--- src/rtl/adder_pkg.sv ---
// adder_pkg -- shared definitions for the sequential adder.
// Holds the FSM state encoding and the default operand/slice widths so the
// top level and any testbench agree on them.
package adder_pkg;

  localparam int DEFAULT_WIDTH = 16;
  localparam int DEFAULT_CHUNK = 4;

  typedef enum logic [1:0] {
    IDLE = 2'd0,
    RUN  = 2'd1,
    DONE = 2'd2
  } state_t;

endpackage

--- src/rtl/chunk_adder.sv ---
// chunk_adder -- combinational CHUNK-bit ripple-carry adder built from
// full-adder cells.
// Ports:
//   a, b      in   CHUNK  slice operands
//   c_in      in   1      carry into bit 0 of the slice
//   sum       out  CHUNK  slice sum
//   c_out     out  1      carry out of the slice MSB
//   c_msb_in  out  1      carry into the slice MSB (used for signed overflow)
module chunk_adder #(
  parameter int CHUNK = 4
) (
  input  logic [CHUNK-1:0] a,
  input  logic [CHUNK-1:0] b,
  input  logic             c_in,
  output logic [CHUNK-1:0] sum,
  output logic             c_out,
  output logic             c_msb_in
);

  logic [CHUNK:0] carry;

  assign carry[0] = c_in;

  for (genvar i = 0; i < CHUNK; i++) begin : g_fa
    assign sum[i]       = a[i] ^ b[i] ^ carry[i];
    assign carry[i + 1] = (a[i] & b[i]) | (carry[i] & (a[i] ^ b[i]));
  end

  assign c_out    = carry[CHUNK];
  assign c_msb_in = carry[CHUNK-1];

endmodule

--- src/rtl/seq_adder.sv ---
// seq_adder -- multi-cycle adder that processes CHUNK bits per clock,
// least significant slice first, with the carry registered between slices.
// Optional feature macro: SEQ_ADDER_SUB_EN adds the 'sub' port and the
// a + ~b + 1 subtract mode.
// Ports:
//   clk    in   1      clock, rising edge
//   rst_n  in   1      asynchronous active-low reset
//   start  in   1      accept operands (honoured in IDLE or DONE only)
//   a, b   in   WIDTH  operands
//   c_in   in   1      carry into bit 0
//   sub    in   1      subtract mode (only with SEQ_ADDER_SUB_EN)
//   busy   out  1      operation in progress
//   done   out  1      one-cycle result-valid pulse
//   sum    out  WIDTH  result, held until the next operation completes
//   c_out  out  1      carry out of the MSB (1 = no borrow when subtracting)
//   ovf    out  1      two's-complement overflow
module seq_adder
  import adder_pkg::*;
#(
  parameter int WIDTH = DEFAULT_WIDTH,
  parameter int CHUNK = DEFAULT_CHUNK
) (
  input  logic             clk,
  input  logic             rst_n,
  input  logic             start,
  input  logic [WIDTH-1:0] a,
  input  logic [WIDTH-1:0] b,
  input  logic             c_in,
`ifdef SEQ_ADDER_SUB_EN
  input  logic             sub,
`endif
  output logic             busy,
  output logic             done,
  output logic [WIDTH-1:0] sum,
  output logic             c_out,
  output logic             ovf
);

  localparam int N     = WIDTH / CHUNK;
  localparam int CNT_W = (N > 1) ? $clog2(N) : 1;

  if ((CHUNK < 1) || ((WIDTH % CHUNK) != 0)) begin : g_bad_cfg
    $error("seq_adder: WIDTH (%0d) must be a positive multiple of CHUNK (%0d)", WIDTH, CHUNK);
  end

  state_t             state;
  state_t             next_state;
  logic               accept;
  logic               last;
  logic [CNT_W-1:0]   cnt;
  logic [WIDTH-1:0]   a_r;
  logic [WIDTH-1:0]   b_r;
  logic               carry;
  logic [WIDTH-1:0]   acc;
  logic [WIDTH-1:0]   acc_next;
  logic [CHUNK-1:0]   slice_sum;
  logic               slice_cout;
  logic               slice_cmsb;
  logic [WIDTH-1:0]   b_eff;
  logic               c_eff;

  // Subtraction is folded into the operands at capture time, so the
  // slice datapath only ever adds.
`ifdef SEQ_ADDER_SUB_EN
  assign b_eff = sub ? ~b : b;
  assign c_eff = sub ? 1'b1 : c_in;
`else
  assign b_eff = b;
  assign c_eff = c_in;
`endif

  assign last = (cnt == CNT_W'(N - 1));

  chunk_adder #(
    .CHUNK (CHUNK)
  ) u_chunk (
    .a        (a_r[CHUNK-1:0]),
    .b        (b_r[CHUNK-1:0]),
    .c_in     (carry),
    .sum      (slice_sum),
    .c_out    (slice_cout),
    .c_msb_in (slice_cmsb)
  );

  // Partial result fills from the top: after N shifts the first slice
  // has reached bit 0 and the register holds the full sum.
  always_comb begin
    acc_next = acc >> CHUNK;
    acc_next[WIDTH-1 -: CHUNK] = slice_sum;
  end

  always_ff @(posedge clk or negedge rst_n) begin
    if (!rst_n) begin
      state <= IDLE;
    end else begin
      state <= next_state;
    end
  end

  // Start is only honoured outside RUN; accepting in DONE gives
  // back-to-back operation without an idle cycle.
  always_comb begin
    next_state = state;
    accept     = 1'b0;
    unique case (state)
      IDLE, DONE: begin
        if (start) begin
          accept     = 1'b1;
          next_state = RUN;
        end else begin
          next_state = IDLE;
        end
      end
      RUN: begin
        if (last) begin
          next_state = DONE;
        end
      end
      default: next_state = IDLE;
    endcase
  end

  // Operands shift down one slice per cycle; visible results change only
  // on the final slice so they stay stable for a full operation.
  always_ff @(posedge clk or negedge rst_n) begin
    if (!rst_n) begin
      cnt   <= '0;
      a_r   <= '0;
      b_r   <= '0;
      carry <= 1'b0;
      acc   <= '0;
      sum   <= '0;
      c_out <= 1'b0;
      ovf   <= 1'b0;
    end else if (accept) begin
      cnt   <= '0;
      a_r   <= a;
      b_r   <= b_eff;
      carry <= c_eff;
    end else if (state == RUN) begin
      cnt   <= cnt + CNT_W'(1);
      a_r   <= a_r >> CHUNK;
      b_r   <= b_r >> CHUNK;
      carry <= slice_cout;
      acc   <= acc_next;
      if (last) begin
        sum   <= acc_next;
        c_out <= slice_cout;
        ovf   <= slice_cout ^ slice_cmsb;
      end
    end
  end

  assign busy = (state == RUN);
  assign done = (state == DONE);

endmodule

--- config.mk ---
export PLATFORM = ihp-sg13g2
export DESIGN_NAME = seq_adder
export DESIGN_NICKNAME = d
export VERILOG_FILES = /design/src/rtl/adder_pkg.sv /design/src/rtl/chunk_adder.sv /design/src/rtl/seq_adder.sv
export SDC_FILE = /design/constraint.sdc
export NUM_CORES = 1
export LEC_CHECK = 0
export BUFFER_PORTS_ARGS = -buffer_cell sg13g2_buf_2
export CAP_MARGIN = 15
export CORE_UTILIZATION = 54
export DETAILED_ROUTE_END_ITERATION = 6
export GPL_TIMING_DRIVEN = 0
export PLACE_DENSITY = 0.87
export SYNTH_ARGS = -nofsm -noshare
export SYNTH_HDL_FRONTEND = slang
export SYNTH_HIERARCHICAL = 1
export SYNTH_SLANG_ARGS = --single-unit
--- constraint.sdc ---
create_clock -name clk -period 2.7 [get_ports clk]
set_clock_uncertainty 0.15 [all_clocks]
set_input_delay 0.405 -clock clk [delete_from_list [all_inputs] [get_ports clk]]
set_output_delay 0.405 -clock clk [all_outputs]
set_load 0.05 [all_outputs]
--- ihp-sg13g2_excerpts/config.mk ---
# Some lines of ihp-sg13g2/config.mk
# A value set with ?= is a default, which the design's own settings replace.
export DONT_USE_CELLS += \
sg13g2_lgcp_1 \
sg13g2_sighold \
sg13g2_slgcp_1 \
sg13g2_dfrbp_2
export IO_PLACER_V ?= Metal2
export IO_PLACER_H ?= Metal3
export CORE_MARGIN ?= 17.5
export PLACE_DENSITY ?= 0.65
export MIN_ROUTING_LAYER    ?= Metal2
export MAX_ROUTING_LAYER    ?= Metal5
--- ihp-sg13g2_excerpts/tech.lef ---
# Some lines of ihp-sg13g2/lef/sg13g2_tech.lef
LAYER Metal1
  TYPE ROUTING ;
  DIRECTION HORIZONTAL ;
  PITCH 0.42 ;
  WIDTH 0.16 ;
END Metal1
LAYER Metal2
  TYPE ROUTING ;
  DIRECTION VERTICAL ;
  PITCH 0.48 ;
  WIDTH 0.20 ;
END Metal2
LAYER Metal3
  TYPE ROUTING ;
  DIRECTION HORIZONTAL ;
  PITCH 0.42 ;
  WIDTH 0.20 ;
END Metal3
LAYER Metal4
  TYPE ROUTING ;
  DIRECTION VERTICAL ;
  PITCH 0.48 ;
  WIDTH 0.20 ;
END Metal4
LAYER Metal5
  TYPE ROUTING ;
  DIRECTION HORIZONTAL ;
  PITCH 0.42 ;
  WIDTH 0.20 ;
END Metal5
# Some lines of ihp-sg13g2/lef/sg13g2_stdcell.lef
SITE CoreSite
  CLASS CORE ;
  SIZE 0.48 BY 3.78 ;
END CoreSite
--- ihp-sg13g2_excerpts/setRC.tcl ---
# Some lines of ihp-sg13g2/setRC.tcl
# Resistance in kohm and capacitance in pF, per um of wire. Final timing uses extracted values instead.
set_layer_rc -layer Metal2 -resistance 2.53519E-03 -capacitance 1.69121E-04
set_layer_rc -layer Metal3 -resistance 1.54329E-03 -capacitance 1.82832E-04
set_layer_rc -layer Metal4 -resistance 6.31424E-04 -capacitance 1.66454E-04
set_layer_rc -layer Metal5 -resistance 6.84051E-04 -capacitance 8.57431E-05
set_wire_rc -signal -resistance 2.07259E-03 -capacitance 1.73072E-04
set_wire_rc -clock -resistance 2.48603E-03 -capacitance 1.44812E-04
--- ihp-sg13g2_excerpts/cells.lib ---
/* Excerpt of the cell library that the flow read, with its values unchanged. It holds, for a
   selection of cell families, the type with the most instances after synthesis of run 1. It also
   covers part of the worst setup path after layout of run 1. Delay tables are given for some arcs
   of that path, cut to the rows and columns near its slews and loads. The other tables are samples,
   cut to their first index points. Everything else is left out. */
/* ihp-sg13g2/lib/sg13g2_stdcell_typ_1p20V_25C.lib */
library (sg13g2_stdcell_typ_1p20V_25C) {
  delay_model : table_lookup;
  capacitive_load_unit (1,pf);
  leakage_power_unit : "1pW";
  time_unit : "1ns";
  voltage_unit : "1V";
  nom_temperature : 25;
  nom_voltage : 1.2;
  operating_conditions (sg13g2_stdcell_typ_1p20V_25C) {
    process : 1;
    temperature : 25;
    voltage : 1.2;
  }
  lu_table_template (TIMING_DELAY_7x7ds1) {
    variable_1 : input_net_transition;
    variable_2 : total_output_net_capacitance;
  }
  power_lut_template (passive_POWER_7x1ds1) {
    variable_1 : input_transition_time;
  }
  cell (sg13g2_buf_1) {
    area : 7.2576;
    pin (X) {
      direction : "output";
      function : "A";
      max_capacitance : 0.3;
      timing () {
        related_pin : "A";
        timing_sense : positive_unate;
        timing_type : combinational;
        cell_rise (TIMING_DELAY_7x7ds1) {
          index_1 ("0.0186, 0.0966, 0.174");
          index_2 ("0.039, 0.0648");
          values ( \
            "0.158891, 0.230819", \
            "0.192875, 0.26469", \
            "0.214343, 0.286279" \
          );
        }
      }
    }
    pin (A) {
      direction : "input";
      capacitance : 0.00226339;
    }
  }
  cell (sg13g2_dfrbpq_1) {
    area : 48.9888;
    cell_leakage_power : 510.516;
    pin (Q) {
      direction : "output";
      function : "IQ";
      max_capacitance : 0.3;
      timing () {
        related_pin : "CLK";
        timing_sense : non_unate;
        timing_type : rising_edge;
        cell_fall (TIMING_DELAY_7x7ds1) {
          index_1 ("0.0186, 0.0966");
          index_2 ("0.001, 0.0234, 0.039");
          values ( \
            "0.154285, 0.209118, 0.243731", \
            "0.191894, 0.246853, 0.281603" \
          );
        }
      }
    }
    pin (CLK) {
      direction : "input";
      capacitance : 0.00276968;
      internal_power () {
        rise_power (passive_POWER_7x1ds1) {
          index_1 ("0.0186, 0.0966");
          values ( \
            "0.0110468, 0.0106605" \
          );
        }
      }
    }
    pin (D) {
      direction : "input";
      capacitance : 0.00141962;
    }
    pin (RESET_B) {
      direction : "input";
      capacitance : 0.00508666;
    }
    ff (IQ,IQN) {
      clear : "RESET_B'";
      clocked_on : "CLK";
      next_state : "D";
    }
  }
  cell (sg13g2_inv_1) {
    area : 5.4432;
    cell_leakage_power : 63.0032;
    pin (Y) {
      direction : "output";
      function : "!(A)";
      max_capacitance : 0.3;
    }
    pin (A) {
      direction : "input";
      capacitance : 0.00286745;
    }
  }
  cell (sg13g2_inv_4) {
    area : 10.8864;
    pin (Y) {
      direction : "output";
      function : "!(A)";
      max_capacitance : 1.2;
      timing () {
        related_pin : "A";
        timing_sense : negative_unate;
        timing_type : combinational;
        cell_rise (TIMING_DELAY_7x7ds1) {
          index_1 ("0.0186, 0.0966, 0.174, 0.3294");
          index_2 ("0.001, 0.0936, 0.156");
          values ( \
            "0.01671, 0.0844096, 0.127816", \
            "0.031066, 0.126824, 0.17191", \
            "0.0379709, 0.16034, 0.210845", \
            "0.0459545, 0.212193, 0.275806" \
          );
        }
      }
    }
    pin (A) {
      direction : "input";
      capacitance : 0.0112211;
    }
  }
  cell (sg13g2_mux2_1) {
    area : 18.144;
    cell_leakage_power : 246.339;
    pin (X) {
      direction : "output";
      function : "(!S*A0)+(S*A1)";
      max_capacitance : 0.3;
    }
    pin (A0) {
      direction : "input";
      capacitance : 0.00278055;
    }
    pin (A1) {
      direction : "input";
      capacitance : 0.00288461;
    }
    pin (S) {
      direction : "input";
      capacitance : 0.00505031;
    }
  }
  cell (sg13g2_nand2_1) {
    area : 7.2576;
    cell_leakage_power : 81.2456;
    pin (Y) {
      direction : "output";
      function : "!(A*B)";
      max_capacitance : 0.3;
    }
    pin (A) {
      direction : "input";
      capacitance : 0.00288593;
    }
    pin (B) {
      direction : "input";
      capacitance : 0.00297812;
    }
  }
  cell (sg13g2_nand2b_2) {
    area : 14.5152;
    pin (Y) {
      direction : "output";
      function : "!(!A_N*B)";
      max_capacitance : 0.6;
      timing () {
        related_pin : "A_N";
        timing_sense : positive_unate;
        timing_type : combinational;
        cell_fall (TIMING_DELAY_7x7ds1) {
          index_1 ("0.0186, 0.0966, 0.174");
          index_2 ("0.001, 0.0468, 0.078");
          values ( \
            "0.0842136, 0.188233, 0.254974", \
            "0.122387, 0.226631, 0.293458", \
            "0.148539, 0.254066, 0.320917" \
          );
        }
      }
    }
    pin (A_N) {
      direction : "input";
      capacitance : 0.00219968;
    }
    pin (B) {
      direction : "input";
      capacitance : 0.00561566;
    }
  }
  cell (sg13g2_o21ai_1) {
    area : 9.072;
    cell_leakage_power : 126.64;
    pin (Y) {
      direction : "output";
      function : "!((A1+A2)*B1)";
      max_capacitance : 0.3;
    }
    pin (A1) {
      direction : "input";
      capacitance : 0.00337155;
    }
    pin (A2) {
      direction : "input";
      capacitance : 0.0033406;
    }
    pin (B1) {
      direction : "input";
      capacitance : 0.00320963;
    }
  }
}
---- Cells and area after synthesis of run 1, for the excerpt's cell types ----
cells by type
  cell type                      number  area of all instances (um2)
  dfrbpq_1                       67      3282.2
  mux2_1                         47      852.8
  o21ai_1                        23      208.7
  inv_1                          19      103.4
  nand2_1                        16      116.1
  buf_1                          3       21.8
  nand2b_2                       1       14.5
  inv_4                          1       10.9
  types not in the excerpt (15)  75      794.1
  all cells                      252     5404.5

---- Worst setup path after layout of run 1, arc by arc ----
Extracted parasitics: loads include the wires, and delays are computed at the effective capacitance, not at the whole load.
launch
  kind .................................... register to output
  launch clock arrival .................... 0.3302 ns
arcs
  cell type  timing arc  edge in and out  input wire delay (ns)  slew at the input (ns)  fanout  load (pF)  arc delay (ns)  output arrival (ns)
  dfrbpq_1   CLK to Q    rise to fall     0.0000                 0.0323                  2       0.0089     0.1802          0.5104
  nand2b_2   A_N to Y    fall to fall     0.0001                 0.0361                  5       0.0382     0.1770          0.6875
  inv_4      A to Y      fall to rise     0.0003                 0.1315                  5       0.0266     0.0638          0.7517
  buf_2      A to X      rise to rise     0.0001                 0.0512                  3       0.0126     0.0896          0.8414
  buf_1      A to X      rise to rise     0.0001                 0.0374                  8       0.0422     0.1760          1.0174
  buf_4      A to X      rise to rise     0.0002                 0.1770                  3       0.0179     0.1573          1.1750
  buf_1      A to X      rise to rise     0.0000                 0.0414                  8       0.0453     0.1858          1.3608
  buf_2      A to X      rise to rise     0.0010                 0.1894                  1       0.0519     0.2010          1.5628
end of the path
  data arrival time ....................... 1.5634 ns
  data required time ...................... 2.1450 ns
  setup slack ............................. 0.5816 ns

==> reports/qor.csv, run 1 <==
stage;metric;value;unit
clocking;clock root cell;buf_4;
global_route;antenna violations before repair;0;
detailed_routing;DRC;0;
logic_synthesis;post-synthesis sequential area ratio;0.607;
logic_synthesis;Post-Synthesis Cells;252;
floorplan;Die H;135;um
detailed_routing;First-pass DRT Iterations;4;
clocking;CTS tree;done;
sta;Tmin final;2.12;ns
global_route;vias in the first global route;2289;
logic_synthesis;area share of the largest cell type after synthesis;0.607;
worst_hold_path;Tightest Hold Check Type;in -> reg;
detailed_routing;initial DRC count;171;
clocking;Clock Sinks;67;
cells_and_area;Final nets;384;
cells_and_area;share of cells above drive strength 1;0.234;
floorplan;Core ar.;9770;um2
placed_design;Port Buffers;55;
cells_and_area;utilization after layout;0.668;
power;Tot Pwr;4.35;mW
placed_design;gpl congestion;0.522;
detailed_routing;Avg Vias per Cell;5.85;
logic_synthesis;Synth Register Bits;67;
cells_and_area;Layout Cell Area excl Fill;6530;um2
critical_path;Req. time, crit path;2.14;ns
clocking;clk slew on worst S/H paths;0.03;ns
critical_path;slowest stage cell, crit path;buf_2;
sta;RSZ-0062 raised after global routing;no;
detailed_routing;Vias;2101;
critical_path;startpoint types;register;
floorplan;initial core utilization;0.554;
sta;final period utilization;0.785;
placed_design;DP HPWL;7280;um
sta;Slew HR;0.895;
logic_synthesis;syn avg cell area;21.4;um2
sta;count of final hold-check violations;0;
critical_path;worst-path fanout max;8;
job;max-cap violations;0;
cells_and_area;area delta synth->final;20.7;%
critical_path;CP endpoint kind;output port;
detailed_routing;Metal4 Wirelength;252;um
sta;Max Fclk;0.472;GHz
power;Max IR drop VDD;3.89;mV
clocking;hold_buf cts;0;
floorplan;die area;18200;um2
placed_design;placed insts;329;
clocking;post-CTS setup buffer count;0;
critical_path;CP Cell Sequence;nand2b_2 -> inv_4 -> buf_2 -> buf_1 -> buf_4 -> buf_1 -> buf_2;
floorplan;FP Rows;26;
sta;max-slew violation count;0;
cells_and_area;ANT cells;0;
power;cell leakage power;247;nW
clocking;CTS Buf Count;17;
logic_synthesis;synth top area cells;dfrbpq_1 61%, mux2_1 16%, o21ai_1 3.9%;
outcome;status;finished, violations left;
sta;Worst Hold Slack;0.0830;ns
sta;# setup viols final;0;
floorplan;n_taps;0;
clocking;clk buf depth;2;
global_route;total track usage;0.0763;
sta;setup TNS;0;ns
sta;Final WS setup;0.582;ns
global_route;first-pass GRT wire length;15000;um
detailed_routing;routed wl Metal3;4220;um
cells_and_area;FILL cells;464;
global_route;grt ovf;0;
detailed_routing;final WL;9510;um
sta;Worst-Margin Slew;0.264;ns
logic_synthesis;Yosys Warn Count;4;
power;cell area power density;666;nW/um2
logic_synthesis;syn nets;288;
clocking;worst skew pair latency;0.33;ns
detailed_routing;Final ANT Viol Nets;0;
critical_path;Crit Path Class;reg -> out;
clocking;H-tree levels;4;
logic_synthesis;cell taking the most area after synthesis;dfrbpq_1;
logic_synthesis;Unique masters post-synth;23;
critical_path;Slowest Stage Delay on Critical Path;0.20;ns
cells_and_area;Layout Cells excl Fill;359;
sta;max-fanout violation count;1;
logic_synthesis;Post-Synthesis Cell Area;5410;um2
critical_path;Worst EP arrival;1.56;ns
global_route;pin count of the biggest net entering global routing;17;
floorplan;chip width;135;um
placed_design;Placement Cell Area;6060;um2
outcome;failing checks;fanout limit;
clocking;# resized after CTS;0;
placed_design;post-place setup slack;0.947;ns
detailed_routing;detailed-route wire length per cell;26.5;um
floorplan;# IOs;56;
detailed_routing;Metal2 Routed Length;5040;um
==> final cells by class <==
| cell class | count | area, um2 | share of cell area |
|---|---|---|---|
| Clock inverter | 13 | 70.8 | 0.0108 |
| Timing Repair Buffer | 77 | 659 | 0.101 |
| Buffer | 13 | 152 | 0.0234 |
| Inverter | 20 | 114 | 0.0175 |
| Clock buffer | 17 | 392 | 0.0600 |
| Multi-Input combinational cell | 152 | 1860 | 0.284 |
| Sequential cell | 67 | 3280 | 0.503 |
==> cell usage after synthesis <==
cell type,instances
buf_2,6
nor2_1,12
a221oi_1,2
a22oi_1,15
buf_1,3
a21o_1,4
buf_8,2
nand3_1,2
nand2_1,16
buf_4,2
nand2b_2,1
inv_4,1
dfrbpq_1,67
xnor2_1,7
nor2b_1,2
nand2b_1,1
and2_1,3
nor3_1,8
a21oi_1,8
o21ai_1,23
inv_1,19
xor2_1,1
mux2_1,47
==> path summary, 6_finish.rpt <==
path                                 startpoint                  end  slack (ns)  depth (start not counted)
min reg2reg                 a_r[12]$_DFFE_PN0P_  a_r[12]$_DFFE_PN0P_        0.15                          2
min                                       b[13]  b_r[13]$_DFFE_PN0P_        0.08                          3
max                        state[1]$_DFFE_PN0P_                 busy        0.58                          7
max in group asynchronous                 rst_n   b_r[7]$_DFFE_PN0P_        1.54                          4
max reg2reg                state[1]$_DFFE_PN0P_  sum[12]$_DFFE_PN0P_        1.02                          8
min in group asynchronous                 rst_n   b_r[4]$_DFFE_PN0P_        0.32                          2
==> worst max-delay path: cells and delay by family, from the launching register on <==
kind                   cells  cell delay (ns)
buffers and inverters      6             0.88
flip-flops                 1             0.18
AND/OR/NAND/NOR            1             0.18
==> routing by layer <==
layer   share of wire  vias to the layer above  track usage
Metal4          0.026                        0            0
Metal3           0.44                       44        0.118
Metal5              0                        -            0
Metal2           0.53                      926        0.196
Metal1              -                     1131            -
==> power breakdown <==
| part | switching [mW] | internal, mW |
|---|---|---|
| registers | 0.185 | 1.99 |
| logic | 0.769 | 0.656 |
| clock network | 0.282 | 0.460 |
| total | 1.24 | 3.11 |
==> sequential cells by signal (all words and copies together), names as in the netlist <==
name	flops
acc	12
b_r	16
a_r	16
cnt	2
state	2
ovf	1
carry	1
c_out	1
sum	16
==> cell usage in the layout (no fill, tap or decap) <==
cell and count:
a21o_1 4, a21oi_1 8, a221oi_1 2, a22oi_1 15
and2_1 3, buf_1 25, buf_2 61, buf_4 3
buf_8 18, dfrbpq_1 67, inv_1 32, inv_4 1
mux2_1 47, nand2_1 16, nand2b_1 1, nand2b_2 1
nand3_1 2, nor2_1 12, nor2b_1 2, nor3_1 8
o21ai_1 23, xnor2_1 7, xor2_1 1
==> cell families (layout without fill, tap and decap cells) <==
family,after synthesis,in the layout,share of synthesized area
xor+xnor,8,8,0.0215
compound gates,52,52,0.0969
simple gates,45,45,0.0671
flops,67,67,0.607
mux,47,47,0.158
buf+inv,33,140,0.0494
(Power assumes the default switching activity.)
==> run 2: changes to the inputs <==
--- a/config.mk
+++ b/config.mk
@@ -7,10 +7,10 @@
 export LEC_CHECK = 0
 export BUFFER_PORTS_ARGS = -buffer_cell sg13g2_buf_2
 export CAP_MARGIN = 15
-export CORE_UTILIZATION = 54
+export CORE_UTILIZATION = 50
 export DETAILED_ROUTE_END_ITERATION = 6
 export GPL_TIMING_DRIVEN = 0
-export PLACE_DENSITY = 0.87
+export PLACE_DENSITY = 0.84
 export SYNTH_ARGS = -nofsm -noshare
 export SYNTH_HDL_FRONTEND = slang
 export SYNTH_HIERARCHICAL = 1
==> constraint.sdc (replaced) <==
create_clock -name clk -period 1.75 [get_ports clk]
set_clock_uncertainty 0.15 [all_clocks]
set_input_delay 0.2625 -clock clk [delete_from_list [all_inputs] [get_ports clk]]
set_output_delay 0.2625 -clock clk [all_outputs]
set_load 0.05 [all_outputs]
==> run 2 against run 1 <==
  * The flow still finishes with violations (fanout limit)
  * First-iteration DRC count shrank 9.4%
  * Critical path depth is the same
  * Total power is 56% higher
  * Clock power increased by 54%
  * Worst hold slack gained 0.041 ns
  * Global-route usage rose by 0.28 points
  * Sequential power rose by 54%
  * Sequential share of layout area decreased by 4.1 points
  * Register-to-register slack got worse by 0.90 ns
  * Highest routed layer unchanged
==> reports/qor.csv, run 2 (synthesis results as in run 1) <==
stage;metric;value;unit;change
detailed_routing;DRC;0;;unchanged
placed_design;Port Buffers;55;;unchanged
worst_hold_path;Min-Delay Endpoint;a_r[7]$_DFFE_PN0P_;;was b_r[13]$_DFFE_PN0P_
sta;# setup viols final;0;;unchanged
detailed_routing;top sig layer;Metal4;;unchanged
cells_and_area;Layout Cells excl Fill;394;;was 359
detailed_routing;detailed-route wire length per cell;26.9;um;was 26.5 um
cells_and_area;most frequent cells in the layout;67 x dfrbpq_1, 61 x buf_2, 47 x mux2_1;;unchanged
critical_path;r2r setup slk;0.12;ns;was 1.02 ns
critical_path;Crit Path Class;reg -> out;;unchanged
cells_and_area;largest registers;a_r (16), b_r (16), sum (16);;unchanged
detailed_routing;routed wl Metal3;4340;um;was 4220 um
outcome;failing checks;fanout limit;;unchanged
power;Max IR drop VDD;16.3;mV;was 3.89 mV
worst_hold_path;WHS Path Cells;5;;was 3
placed_design;gpl congestion;0.521;;was 0.522
power;Tot Pwr;6.79;mW;was 4.35 mW
floorplan;die area;19300;um2;was 18200 um2
global_route;first-pass GRT wire length;16500;um;was 15000 um
critical_path;worst-path fanout max;8;;unchanged
floorplan;Core ar.;10600;um2;was 9770 um2
global_route;antenna violations before repair;0;;unchanged
clocking;worst skew pair latency;0.33;ns;about the same
critical_path;RR Startpoint;state[1]$_DFFE_PN0P_;;unchanged
critical_path;worst r2r path cells;7;;was 8
sta;Slew HR;0.892;;was 0.895
floorplan;# IOs;56;;unchanged
detailed_routing;Metal2 Routed Length;5890;um;was 5040 um
detailed_routing;final WL;10600;um;was 9510 um
sta;count of final hold-check violations;0;;unchanged
floorplan;initial core utilization;0.511;;was 0.554
sta;Worst-Margin Slew;0.271;ns;was 0.264 ns
sta;max-slew violation count;0;;unchanged
critical_path;worst reg2reg endpoint;acc[7]$_DFFE_PN0P_;;was sum[12]$_DFFE_PN0P_
clocking;clock root cell;buf_4;;unchanged
cells_and_area;Final nets;419;;was 384
clocking;clk slew on worst S/H paths;0.03;ns;about the same
placed_design;DP HPWL;7160;um;was 7280 um
cells_and_area;area delta synth->final;31.6;%;was 20.7%
detailed_routing;First-pass DRT Iterations;4;;unchanged
cells_and_area;commonest non-fill, non-tap cell in the layout;dfrbpq_1;;unchanged
clocking;CTS tree;done;;unchanged
cells_and_area;share of cells above drive strength 1;0.221;;was 0.234
critical_path;startpoint types;register;;unchanged
critical_path;CP endpoint kind;output port;;unchanged
global_route;pin count of the biggest net entering global routing;17;;unchanged
critical_path;Worst EP arrival;1.25;ns;was 1.56 ns
critical_path;Req. time, crit path;1.34;ns;was 2.14 ns
sta;setup TNS;0;ns;unchanged
detailed_routing;Metal4 Wirelength;357;um;was 252 um
sta;final period utilization;0.948;;
power;cell leakage power;278;nW;was 247 nW
detailed_routing;Final ANT Viol Nets;0;;unchanged
clocking;H-tree levels;4;;unchanged
detailed_routing;Vias;2318;;was 2101
global_route;grt ovf;0;;unchanged
sta;Tmin final;1.66;ns;
placed_design;Placement Cell Area;6070;um2;was 6060 um2
placed_design;placed insts;330;;was 329
detailed_routing;initial DRC count;155;;was 171
floorplan;chip width;139;um;was 135 um
global_route;vias in the first global route;2443;;was 2289
sta;RSZ-0062 raised after global routing;no;;unchanged
job;max-cap violations;0;;unchanged
floorplan;n_taps;0;;unchanged
outcome;status;finished, violations left;;unchanged
floorplan;Die H;139;um;was 135 um
sta;Max Fclk;0.603;GHz;
cells_and_area;ANT cells;0;;unchanged
sta;max-fanout violation count;1;;unchanged
clocking;Clock Sinks;67;;unchanged
floorplan;FP Rows;27;;was 26
power;cell area power density;955;nW/um2;was 666 nW/um2
cells_and_area;Layout Cell Area excl Fill;7110;um2;was 6530 um2
detailed_routing;Avg Vias per Cell;5.88;;was 5.85
global_route;total track usage;0.0790;;was 0.0763
clocking;CTS Buf Count;17;;unchanged
worst_hold_path;Tightest Hold Check Type;in -> reg;;unchanged
clocking;clk buf depth;2;;unchanged
worst_hold_path;Worst Min Path Start;start;;was b[13]
[run 2: cell types whose count changed in the layout (fill, tap and decap cells not counted), sizes merged]
cell	previous run	this run
dlygate4sd3	0	33
buf	107	109
[run 2: worst max-delay path, cell delays in order, from the launching register on]
cell and delay (ns):
dfrbpq_1 0.18, nand2b_2 0.13, inv_4 0.05, buf_2 0.09
buf_4 0.12, buf_4 0.10, buf_4 0.13, buf_8 0.10
[run 2: how the worst max path moves through the flow]
stage,from,endpoint,slack [ns],depth (start not counted)
after global routing,state[1]$_DFFE_PN0P_,busy,0.003,7
after CTS,state[1]$_DFFE_PN0P_,busy,0.007,7
final,state[1]$_DFFE_PN0P_,busy,0.09,7
after floorplan,b_r[0]$_DFFE_PN0P_,ovf$_DFFE_PN0P_,0.52,6
after global placement,rst_n,sum[11]$_DFFE_PN0P_,0.31,1
after detailed placement,state[0]$_DFFE_PN0P_,sum[13]$_DFFE_PN0P_,0.07,8
[run 2: report_power, final]
| group | internal [mW] | switching [mW] |
|---|---|---|
| Combinational | 1.09 | 1.20 |
| Clock | 0.710 | 0.430 |
| Sequential | 3.08 | 0.282 |
| Total | 4.88 | 1.91 |
[run 2: final cells by class]
cell class | instances | area, um2
inverters | 20 | 114
multi-input cells | 152 | 1860
fillers | 469 | 3470
clock inverters | 13 | 70.8
flip-flops and latches | 67 | 3280
plain buffers | 13 | 152
clock buffers | 17 | 392
repair buffers | 112 | 1240
[run 2: routing by layer]
metal / vias up / global-route usage
Metal2: 1056 / 0.212
Metal4: 0 / 0.00169
Metal3: 61 / 0.115
Metal1: 1201 / -
Metal5: - / 0
[run 2: what timing repair did]
action	4_1_cts	5_1_grt
pin swaps	0	0
endpoints found under the hold margin	33	0
setup endpoints to repair	1	3
hold buffers	33	0
setup buffers	1	0
gates resized for setup	3	4
[run 2: through the flow]
stage          setup WS [ns]  utilization  hold WS [ns]
6_report              0.0909        0.672         0.124
5_1_grt              0.00308        0.672         0.113
4_1_cts              0.00690        0.670         0.112
3_5_place_dp          0.0711        0.574         0.139
3_3_place_gp           0.309        0.558         0.135
2_1_floorplan          0.517            -         0.126
